**src/rtl/control_sequencer.sv**
```systemverilog
// control_sequencer
//   Fetch/decode/execute sequencer for the 8-bit bus processor. It drives the
//   bus-drive and load strobes of the PC, IR, MAR, MDR, accumulator/ALU and
//   memory. Most states are Moore. DECODE is Mealy on op/z_flag, and EXEC is
//   Mealy on op so the correct ALU operation is selected.
// Ports
//   clock, n_reset        : system clock, async active-low reset
//   op[OP_W-1:0]          : opcode from IR (valid from DECODE onward)
//   z_flag                : accumulator zero flag (BNE condition)
//   mem_ready             : memory finishes the current access this cycle
//   PC_bus/load_PC/INC_PC : PC drive, load, increment select
//   load_IR, Addr_bus     : IR load, IR address field drive
//   load_MAR              : MAR load
//   MDR_bus/load_MDR      : MDR drive, load
//   ACC_bus/load_ACC      : accumulator drive, load
//   ALU_ACC/ALU_add/ALU_sub : ALU result into acc, add, subtract
//   CS, R_NW              : memory select, read(1)/write(0)
//   halted                : processor stopped
module control_sequencer #(
  parameter int OP_W = 3
) (
  input  logic            clock,
  input  logic            n_reset,
  input  logic [OP_W-1:0] op,
  input  logic            z_flag,
  input  logic            mem_ready,
  output logic            PC_bus,
  output logic            load_PC,
  output logic            INC_PC,
  output logic            load_IR,
  output logic            Addr_bus,
  output logic            load_MAR,
  output logic            MDR_bus,
  output logic            load_MDR,
  output logic            ACC_bus,
  output logic            load_ACC,
  output logic            ALU_ACC,
  output logic            ALU_add,
  output logic            ALU_sub,
  output logic            CS,
  output logic            R_NW,
  output logic            halted
);

  // Any opcode value not listed here falls through to NOP. This includes
  // the upper codes when OP_W > 3, so a stray value can never halt the CPU.
  localparam logic [OP_W-1:0] OP_LOAD  = OP_W'(0);
  localparam logic [OP_W-1:0] OP_STORE = OP_W'(1);
  localparam logic [OP_W-1:0] OP_ADD   = OP_W'(2);
  localparam logic [OP_W-1:0] OP_SUB   = OP_W'(3);
  localparam logic [OP_W-1:0] OP_BNE   = OP_W'(4);
  localparam logic [OP_W-1:0] OP_HALT  = OP_W'(7);

  typedef enum logic [3:0] {
    S_IDLE, S_FETCH0, S_FETCH1, S_FETCH2, S_DECODE,
    S_READ, S_EXEC, S_WRDATA, S_WRITE, S_HALT
  } state_t;

  state_t state;

  always_ff @(posedge clock or negedge n_reset) begin
    if (!n_reset) begin
      state <= S_IDLE;
    end else begin
      case (state)
        S_IDLE:   state <= S_FETCH0;
        S_FETCH0: state <= S_FETCH1;
        S_FETCH1: if (mem_ready) state <= S_FETCH2;
        S_FETCH2: state <= S_DECODE;
        S_DECODE: begin
          if (op == OP_LOAD || op == OP_ADD || op == OP_SUB) state <= S_READ;
          else if (op == OP_STORE)                           state <= S_WRDATA;
          else if (op == OP_HALT)                            state <= S_HALT;
          else                                               state <= S_FETCH0;
        end
        S_READ:   if (mem_ready) state <= S_EXEC;
        S_EXEC:   state <= S_FETCH0;
        S_WRDATA: state <= S_WRITE;
        S_WRITE:  if (mem_ready) state <= S_FETCH0;
        S_HALT:   state <= S_HALT;
        default:  state <= S_IDLE;
      endcase
    end
  end

  // The strobes are decoded from the state register without any output
  // flops. This lets the async reset clear every strobe at once, and it
  // lets the DECODE and EXEC strobes follow op/z_flag within the same cycle.
  always_comb begin
    PC_bus   = 1'b0;
    load_PC  = 1'b0;
    INC_PC   = 1'b0;
    load_IR  = 1'b0;
    Addr_bus = 1'b0;
    load_MAR = 1'b0;
    MDR_bus  = 1'b0;
    load_MDR = 1'b0;
    ACC_bus  = 1'b0;
    load_ACC = 1'b0;
    ALU_ACC  = 1'b0;
    ALU_add  = 1'b0;
    ALU_sub  = 1'b0;
    CS       = 1'b0;
    R_NW     = 1'b0;
    halted   = 1'b0;
    case (state)
      S_FETCH0: begin
        PC_bus   = 1'b1;
        load_MAR = 1'b1;
        load_PC  = 1'b1;
        INC_PC   = 1'b1;
      end
      S_FETCH1, S_READ: begin
        CS   = 1'b1;
        R_NW = 1'b1;
      end
      S_FETCH2: begin
        MDR_bus = 1'b1;
        load_IR = 1'b1;
      end
      S_DECODE: begin
        if (op == OP_LOAD || op == OP_ADD || op == OP_SUB || op == OP_STORE) begin
          Addr_bus = 1'b1;
          load_MAR = 1'b1;
        end else if (op == OP_BNE && !z_flag) begin
          // INC_PC stays low, so the PC takes the address field
          Addr_bus = 1'b1;
          load_PC  = 1'b1;
        end
      end
      S_EXEC: begin
        MDR_bus  = 1'b1;
        load_ACC = 1'b1;
        if (op == OP_ADD) begin
          ALU_ACC = 1'b1;
          ALU_add = 1'b1;
        end else if (op == OP_SUB) begin
          ALU_ACC = 1'b1;
          ALU_sub = 1'b1;
        end
      end
      S_WRDATA: begin
        ACC_bus  = 1'b1;
        load_MDR = 1'b1;
      end
      S_WRITE:  CS     = 1'b1;
      S_HALT:   halted = 1'b1;
      default:  ;
    endcase
  end

endmodule

```
**config.mk**
```make
export PLATFORM = asap7
export DESIGN_NAME = control_sequencer
export DESIGN_NICKNAME = d
export VERILOG_FILES = /design/src/rtl/control_sequencer.sv
export SDC_FILE = /design/constraint.sdc
export NUM_CORES = 1
export LEC_CHECK = 0
export BUFFER_PORTS_ARGS = -buffer_cell BUFx2_ASAP7_75t_R
export CAP_MARGIN = 20
export CORE_UTILIZATION = 35
export CORNER = TC
export CTS_CLUSTER_DIAMETER = 40
export DETAILED_ROUTE_END_ITERATION = 10
export SLEW_MARGIN = 10
export SYNTH_ARGS = -nofsm -noshare
export SYNTH_HDL_FRONTEND = slang
export SYNTH_SLANG_ARGS = --single-unit
```
**constraint.sdc**
```tcl
# times in ps, capacitances in fF
create_clock -name clock -period 280 [get_ports clock]
set_input_delay 28 -clock clock [delete_from_list [all_inputs] [get_ports clock]]
set_output_delay 28 -clock clock [all_outputs]
set_load 10 [all_outputs]
```
==> metrics.cfg, run 1 <==
[outcome]
outcome = finished, final reports clean

[power_and_ir_drop]
power.leakage_uw = 0.0112
swShare_pct = 53.7
net-switching-power_uw = 169
powerDensity_nw_per_um2 = 28100
clockPowerShare_pct = 5.5
pwr-share-seq_pct = 11.5
p_int_uw = 146
ir_worst_vdd_mv = 10.3
combPwrFrac_pct = 83.0

[setup_path]
cpMostUsedCell = BUFx3
r2r_end = state[3]
crit_path_end_kind = primary output
crit_family = flip-flops
reg2regPathDepth = 6
cp.arrival_ps = 245
cp.depth = 4
cp.buffers_inverters = 2
cp-start-kind = flop
cp_max_fo = 6
cpMaxStageDelayCell = DFFASRHQNx1
crit_chain = BUFx3 -> AND5x1 -> OR2x2 -> BUFx3
crit_required_ps = 252
rrSetupSlack_ps = 59
worstSetupPathType = reg -> out
cp_slowest_stage_delay_ps = 76
r2r_start = state[3]

[grt]
grt_max_degree = 10
grt_pass1_wl_um = 281
gr-usage-all-layers_pct = 5.21
grt_pass1_vias = 682
grt_overflow = 0

[drt]
vias = 733
avgRoutedWirePerCell_um = 1.35
wirelength_um = 174
drc = 0
drt_iter0_drc = 16
via_per_inst = 5.68
ant_nets = 0
drt_pass1_iterations = 2

[place]
port-buffer-count = 22
gp_congestion = 0.490
dp.cells = 117
dpl_cell_area_um2 = 9.71
place_hpwl_um = 132

[clock_network]
cts_tree = done
numCtsBuffers = 3
clk_latency_ps = 34
h-tree-depth = 1
ctsLongestPathBuffers = 2
root_buffer = BUFx2
clock-sinks = 4
clk_pin_slew_ps = 10

[timing]
max_slew.worst_pin.slew_ps = 57.7
hold_violations = 0
rsz0062_at_grt = no
max_freq_mhz = 3670
fin_crit_sh_pct = 97.4
slew_violations = 0
finalSetupTns_ps = 0
fin_skew_ps = 1.51
post-route-min-period_ps = 273
setup_viol = 0
relSlewSlack_pct = 82.0

[final_layout]
drive_gt1_share_pct = 61.9
stdcell_count = 129
largestRegisters = state: 4 flops
largest_reg_flops = 4
utilization_pct = 57.8
fin_area_um2 = 11.2
diodes = 0
regMostFlops = state
area_delta_synth_final_pct = 55.0
fin_nets = 106

[synth]
synth_seq_cells = 4
postSynthCellCount = 61
ys_seq_area_share_pct = 21.0
synth_ff_type = DFFASRHQNx1
avgSynthCellArea_um2 = 0.118
netlist_area_um2 = 7.22
synth_warnings = 1
synthArstFlopShare_pct = 100
ys_types = 25

[floorplanning]
coreArea_um2 = 19.4
die-area_um2 = 42.8
die_w_um = 6.54
start_util_pct = 37.3
fp.dieH_um = 6.54
rows = 16
ioPinCount = 23

[run]
maxCapViolations = 0

[worst_hold_path]
hold_path_class = in -> async

[cell type report]
type,instances,area (um2)
clock buffer,3,0.219
fill,130,8.18
inverter,7,0.365
multi-input combinational,44,4.78
sequential,4,1.52
tap,32,0.933
tie,4,0.175
timing repair buffer,35,3.19
[metrics by stage]
| step | total power [uW] | setup WS, ps | hold WS, ps |
|---|---|---|---|
| floorplan | 233 | 5.85 | 6.84 |
| global placement | 264 | 27.7 | 22.8 |
| detailed placement | 264 | 25.2 | 23.0 |
| CTS | 294 | 0.212 | 0.809 |
| global route | 325 | 0.327 | 0.895 |
| finish | 315 | 7.16 | 0.779 |
[metal layers]
| layer | wire (um) | track usage (%) | vias up | part of all wire (%) |
|---|---|---|---|---|
| M5 | 5 | 1.74 | 0 | 2.9 |
| M1 | - | - | 283 | - |
| M3 | 82 | 9.73 | 59 | 47 |
| M2 | 69 | 11.3 | 380 | 40 |
| M7 | 0 | 0 | - | 0 |
| M4 | 17 | 2.80 | 11 | 9.8 |
| M6 | 0 | 0 | 0 | 0 |
[power groups by stage]
stage	logic, uW	registers, uW	clock network (uW)
after floorplan	197	35.5	0
after global placement	225	38.4	0
after detailed placement	225	38.6	0
after CTS	240	36.2	17.4
after global routing	270	36.9	18.2
final	261	36.1	17.3
[cells by family (layout without fill, tap and decap cells)]
family,Yosys count,after routing,share of synthesized area (%)
xor+xnor,1,1,2.22
buf+inv,12,45,12.1
simple gates,28,28,39.8
compound gates,15,15,24.2
other cells,1,4,0.606
flops,4,4,21.0
[how the worst max path moves through the flow]
stage	to	slack (ps)	startpoint
floorplan	ALU_add	6	state[2]
global placement	ALU_add	28	state[1]
detailed placement	ALU_add	25	state[1]
CTS	load_MAR	0.2	state[0]
global route	load_MDR	0.3	state[0]
finish	load_MAR	7	state[0]
[worst reg2reg max path: stages (launching register included)]
cell	delay, ps
DFFASRHQNx1	65
BUFx6f	27
BUFx3	22
INVx1	17
AND4x1	39
AOI211x1	17
AOI21x1	15
[synthesized netlist by cell type, types with 3 or more instances]
cell	instances	share of area, %
AND2x2	3	3.6
OR2x2	4	4.8
NOR2x1	3	3.6
INVx1	6	3.6
AO21x1	4	4.8
DFFASRHQNx1	4	21
OA211x2	5	8.1
AND3x1	5	6.1
AOI21x1	3	4.8
[repair_timing]
item	CTS	global route
pin swaps	0	0
hold endpoints to repair	4	0
endpoints found under the setup margin	5	8
resized for setup	8	11
hold buffers	1	0
setup buffers	3	5
[placed cells by master (no fill, tap or decap), drive strengths merged]
master and n:
OAI21 1, BUF 38, XOR2 1, AOI211 2
OR3 2, AOI21 3, NOR2 3, OA211 5
AND5 2, AND2 5, TIEHI 4, AND3 7
OR2 5, DFFASRHQN 4, INV 7, AO21 4
AND4 4
Note: power is estimated with default switching activity, not from simulation.
==> run 2: changes to the inputs <==
--- a/config.mk
+++ b/config.mk
@@ -7,10 +7,12 @@
 export LEC_CHECK = 0
 export BUFFER_PORTS_ARGS = -buffer_cell BUFx2_ASAP7_75t_R
 export CAP_MARGIN = 20
-export CORE_UTILIZATION = 35
+export CORE_AREA = 1 1 5.1 5.3
 export CORNER = TC
 export CTS_CLUSTER_DIAMETER = 40
 export DETAILED_ROUTE_END_ITERATION = 10
+export DIE_AREA = 0 0 6.1 6.3
+export PLACE_DENSITY = 0.74
 export SLEW_MARGIN = 10
 export SYNTH_ARGS = -nofsm -noshare
 export SYNTH_HDL_FRONTEND = slang
==> metrics.cfg, run 2 (synthesized netlist as in run 1, its figures left out) <==
[final_layout]
mostFrequentLayoutCell = BUFx2
drive_gt1_share_pct = 61.9
utilization_pct = 67.9
largestRegisters = state: 4 flops
fin_nets = 106
regMostFlops = state
largest_reg_flops = 4
area_delta_synth_final_pct = 54.3
layout_common_cells = BUFx2 (19), BUFx3 (11), INVx1 (6)
diodes = 0

[place]
gp_congestion = 0.466
port-buffer-count = 22
place_hpwl_um = 124

[floorplanning]
die_w_um = 6.10
start_util_pct = 44.0
die-area_um2 = 38.4
coreArea_um2 = 16.4
ioPinCount = 23
rows = 15
fp.dieH_um = 6.30

[timing]
setup_viol = 0
max_freq_mhz = 3660
relSlewSlack_pct = 84.0
finalSetupTns_ps = 0
max_slew.worst_pin.slew_ps = 51.3
hold_violations = 0
rsz0062_at_grt = no
post-route-min-period_ps = 273
slew_violations = 0
fin_crit_sh_pct = 97.6
fin_skew_ps = 1.32

[worst_hold_path]
hold_path_class = in -> async

[setup_path]
crit_chain = BUFx6f -> AND3x1 -> AND5x1 -> OR2x2 -> BUFx6f
crit_family = simple AND/OR/NAND/NOR gates
crit_path_end_kind = primary output
cp_slowest_stage_delay_ps = 65
cpMostUsedCell = BUFx6f
cpMaxStageDelayCell = DFFASRHQNx1
cp.buffers_inverters = 2
cp.arrival_ps = 245
cp_max_fo = 8
cp-start-kind = flop
crit_required_ps = 252
worstSetupPathType = reg -> out

[drt]
avgRoutedWirePerCell_um = 1.30
ant_nets = 0
drc = 0
wirelength_um = 165
drt_pass1_iterations = 2
via_per_inst = 5.65
drt_iter0_drc = 13
vias = 717

[grt]
grt_max_degree = 12
gr-usage-all-layers_pct = 5.47
grt_overflow = 0
grt_pass1_vias = 644
grt_pass1_wl_um = 264

[power_and_ir_drop]
p_int_uw = 149
net-switching-power_uw = 169
power.leakage_uw = 0.0110
combPwrFrac_pct = 83.9
ir_worst_vdd_mv = 8.02
powerDensity_nw_per_um2 = 28500
pwr-share-seq_pct = 10.6
clockPowerShare_pct = 5.5
swShare_pct = 53.1

[clock_network]
clock-sinks = 4
clk_latency_ps = 34
ctsLongestPathBuffers = 2
cts_tree = done
clk_pin_slew_ps = 10
numCtsBuffers = 3
root_buffer = BUFx2
h-tree-depth = 1

[run]
maxCapViolations = 0

[outcome]
outcome = finished, final reports clean

[run 2: what timing repair did]
item,CTS,global route
endpoints found under the hold margin,4,0
setup endpoints to repair,5,7
pin swaps,0,0
setup buffers,2,6
hold buffers,1,0
gates resized for setup,6,10
cloned,0,0
[run 2: path summary, 6_finish.rpt]
path | to | slack [ps] | cells past startpoint | start
max in group asynchronous | state[0] | 264 | 2 | n_reset
worst max register to register | state[3] | 67 | 6 | state[1]
worst max-delay path | Addr_bus | 7 | 5 | state[1]
worst min-delay path | state[2] | 0.7 | 2 | n_reset
min in group clock | state[1] | 29 | 4 | mem_ready
worst min register to register | state[2] | 104 | 3 | state[3]
[run 2: per-layer routing]
layer,global-route usage [%],routed length [um],vias to the layer above
M7,0,0,-
M6,0,0,0
M5,3.48,12,0
M4,1.61,22,20
M3,11.1,86,61
M2,10.5,43,353
M1,-,-,283
[run 2: area by class of cell]
type                            instances  area, um2
Inverter                                7      0.350
Multi-Input combinational cell         44       4.80
Tap cell                               30      0.875
Fill cell                             101       5.26
Clock buffer                            3      0.219
Sequential cell                         4       1.52
Tie cell                                4      0.175
Timing Repair Buffer                   35       3.21
[run 2: metrics by stage]
| stage | setup WS [ps] | power, uW | hold slack (ps) | cells | area, um2 |
|---|---|---|---|---|---|
| after detailed placement | 25.4 | 262 | 23.1 | 115 | 9.65 |
| after CTS | 0.137 | 290 | 0.703 | 121 | 10.2 |
| after global routing | 1.35 | 328 | 0.160 | 127 | 11.1 |
| final | 6.85 | 318 | 0.664 | 127 | 11.1 |
| after global placement | 25.6 | 262 | 22.8 | 115 | 9.65 |
| after floorplan | 5.85 | 233 | 6.84 | 64 | 7.35 |
[run 2: worst register-to-register path: stages (launching register included)]
cell	delay [ps]
DFFASRHQNx1	67
BUFx6f	28
BUFx6f	19
NOR2x1	15
AND3x1	34
AOI211x1	16
AOI21x1	15
[run 2: power groups by stage]
| stage | combinational (uW) | clock (uW) | sequential, uW |
|---|---|---|---|
| floorplan | 197 | 0 | 35.5 |
| global placement | 225 | 0 | 36.8 |
| detailed placement | 226 | 0 | 36.9 |
| CTS | 237 | 17.6 | 36.1 |
| global route | 275 | 18.9 | 34.0 |
| finish | 266 | 17.5 | 33.6 |
==> run 3: changes to the inputs <==
--- a/config.mk
+++ b/config.mk
@@ -5,6 +5,7 @@
 export SDC_FILE = /design/constraint.sdc
 export NUM_CORES = 1
 export LEC_CHECK = 0
+export ABC_AREA = 1
 export BUFFER_PORTS_ARGS = -buffer_cell BUFx2_ASAP7_75t_R
 export CAP_MARGIN = 20
 export CORE_AREA = 1 1 5.1 5.3
@@ -13,6 +14,7 @@
 export DETAILED_ROUTE_END_ITERATION = 10
 export DIE_AREA = 0 0 6.1 6.3
 export PLACE_DENSITY = 0.74
+export SETUP_SLACK_MARGIN = 5.0
 export SLEW_MARGIN = 10
 export SYNTH_ARGS = -nofsm -noshare
 export SYNTH_HDL_FRONTEND = slang
==> metrics.cfg, run 3 <==
[drt]
drc = 0
wirelength_um = 158
m4_length_um = 16
ant_nets = 0
wl_m2_um = 50
wl_m3_um = 83
avgRoutedWirePerCell_um = 1.26
vias = 630
via_per_inst = 5.04
drt_iter0_drc = 26
drt_pass1_iterations = 2

[grt]
gr-usage-all-layers_pct = 5.45
grt_overflow = 0
grt_pass1_wl_um = 266
grt_max_degree = 7
grt_pass1_vias = 626

[power_and_ir_drop]
powerDensity_nw_per_um2 = 29700
ir_worst_vdd_mv = 7.97
total_power_uw = 332
power.leakage_uw = 0.0103

[setup_path]
rrSetupSlack_ps = 65
r2r_start = state[3]
cp.arrival_ps = 242
worstSetupPathType = reg -> out
crit_chain = INVx4 -> NOR2x2 -> AND2x4 -> AND3x4 -> AND2x4 -> BUFx3
cp-endpoint = ALU_add
startpoint = state[3]
cpMaxStageDelayCell = DFFASRHQNx1
crit_required_ps = 252
cpMostUsedCell = AND2x4
cp_max_fo = 5
reg2regPathDepth = 6
cp_slowest_stage_delay_ps = 71
r2r_end = state[1]
crit_path_end_kind = primary output
cp-start-kind = flop

[timing]
setup_viol = 0
relSlewSlack_pct = 83.8
rsz0062_at_grt = no
fin_skew_ps = 1.36
finalSetupTns_ps = 0
max_freq_mhz = 3700
slew_violations = 0
fin_crit_sh_pct = 96.4
hold_violations = 0
post-route-min-period_ps = 270
fin_ws_ps = 9.98
max_slew.worst_pin.slew_ps = 51.8

[floorplanning]
start_util_pct = 44.4
die-area_um2 = 38.4
fp.dieH_um = 6.30
ioPinCount = 23
rows = 15
die_w_um = 6.10
coreArea_um2 = 16.4

[clock_network]
clock-sinks = 4
clk_latency_ps = 34
h-tree-depth = 1
cts_tree = done
clk_pin_slew_ps = 10
root_buffer = BUFx2
ctsLongestPathBuffers = 2
numCtsBuffers = 3

[synth]
yosys-top-cells-area = DFFASRHQNx1 (21%), NAND2x1 (8.4%), AND2x4 (6.0%)
synth-xor-area-share_pct = 0
synth_area_leader_cell = DFFASRHQNx1
avgSynthCellArea_um2 = 0.126
ys_types = 26
synth_comb_area_leader = simple AND/OR/NAND/NOR gates
synthTopCellsByCount = NAND2x1 (7), INVx1 (5), DFFASRHQNx1 (4)
yosys.area_share.adder_pct = 0
netlist_area_um2 = 7.29
synthArstFlopShare_pct = 100
postSynthCellCount = 58
synth_compound_area_share_pct = 15.6
synth-simple-area-share_pct = 53.4
ys_seq_area_share_pct = 20.8
synth_seq_cells = 4
synth_ff_type = DFFASRHQNx1
yosysMostFrequentCell = NAND2x1
synth_warnings = 1
synth_top_area_share_pct = 20.8

[final_layout]
fin_nets = 104
layout_common_cells = BUFx2 (22), BUFx3 (11), NAND2x1 (7)
drive_gt1_share_pct = 63.2
diodes = 0
mostFrequentLayoutCell = BUFx2
regMostFlops = state
largestRegisters = state: 4 flops
largest_reg_flops = 4
area_delta_synth_final_pct = 53.2

[run]
maxCapViolations = 0

[place]
port-buffer-count = 22
gp_congestion = 0.479
dp_slack_ps = 18.9
place_hpwl_um = 133

[outcome]
outcome = finished, final reports clean

[worst_hold_path]
hold_path_class = in -> async

run 3: worst max-delay path: cells and delay by family, from the launching register on:
| family | cells | cell delay [ps] |
|---|---|---|
| DFF | 1 | 70 |
| and+or+nand+nor | 4 | 90 |
| buffers and inverters | 2 | 44 |
run 3: kinds of logic after synthesis:
group | after synthesis
and+or+nand+nor | 32
buffers and inverters | 12
other | 1
AOI/OAI and AO/OA | 9
DFF | 4
run 3: power by group:
group	leakage, uW	switching, uW	internal [uW]	total, uW
registers	0.000655	9.08	27.1	36.1
clock network	0.000205	6.51	10.8	17.3
logic	0.00943	183	95.0	278
run 3: what timing repair did:
action	4_1_cts	5_1_grt
gates resized for setup	2	4
setup buffers	3	6
pin swaps	1	1
hold buffers	1	0
endpoints found under the setup margin	10	5
endpoints found under the hold margin	4	0
run 3: metrics by stage:
stage                     instance area (um2)  utilization (%)  instances  hold slack [ps]
after global placement                   9.86             60.1        112             22.8
after global routing                     11.2             68.1        125            0.238
final                                    11.2             68.1        125             1.20
after floorplan                          7.44                -         61             6.84
after CTS                                10.6             64.4        119             1.15
after detailed placement                 9.86             60.1        112             22.9
run 3: worst min-delay path by stage:
stage                     slack (ps)  endpoint  cells after the start    start
after floorplan                    7  state[0]                      0  n_reset
after global placement            23  state[3]                      1  n_reset
after detailed placement          23  state[0]                      1  n_reset
after CTS                          1  state[2]                      2  n_reset
after global routing             0.2  state[3]                      2  n_reset
final                              1  state[2]                      2  n_reset
run 3: layout make-up:
type                            instances  area, um2
Tie cell                                4      0.175
Clock buffer                            3      0.219
Tap cell                               30      0.875
Timing Repair Buffer                   33       2.78
Sequential cell                         4       1.52
Inverter                               10      0.569
Fill cell                             100       5.23
Multi-Input combinational cell         41       5.03
run 3: per-layer routing:
| layer | vias up | GRT usage (%) | part of all wire, % |
|---|---|---|---|
| M1 | 262 | - | - |
| M2 | 322 | 10.4 | 32 |
| M3 | 33 | 11.3 | 53 |
| M4 | 13 | 2.18 | 10 |
| M5 | 0 | 2.61 | 5.1 |
| M6 | 0 | 0 | 0 |
| M7 | - | 0 | 0 |
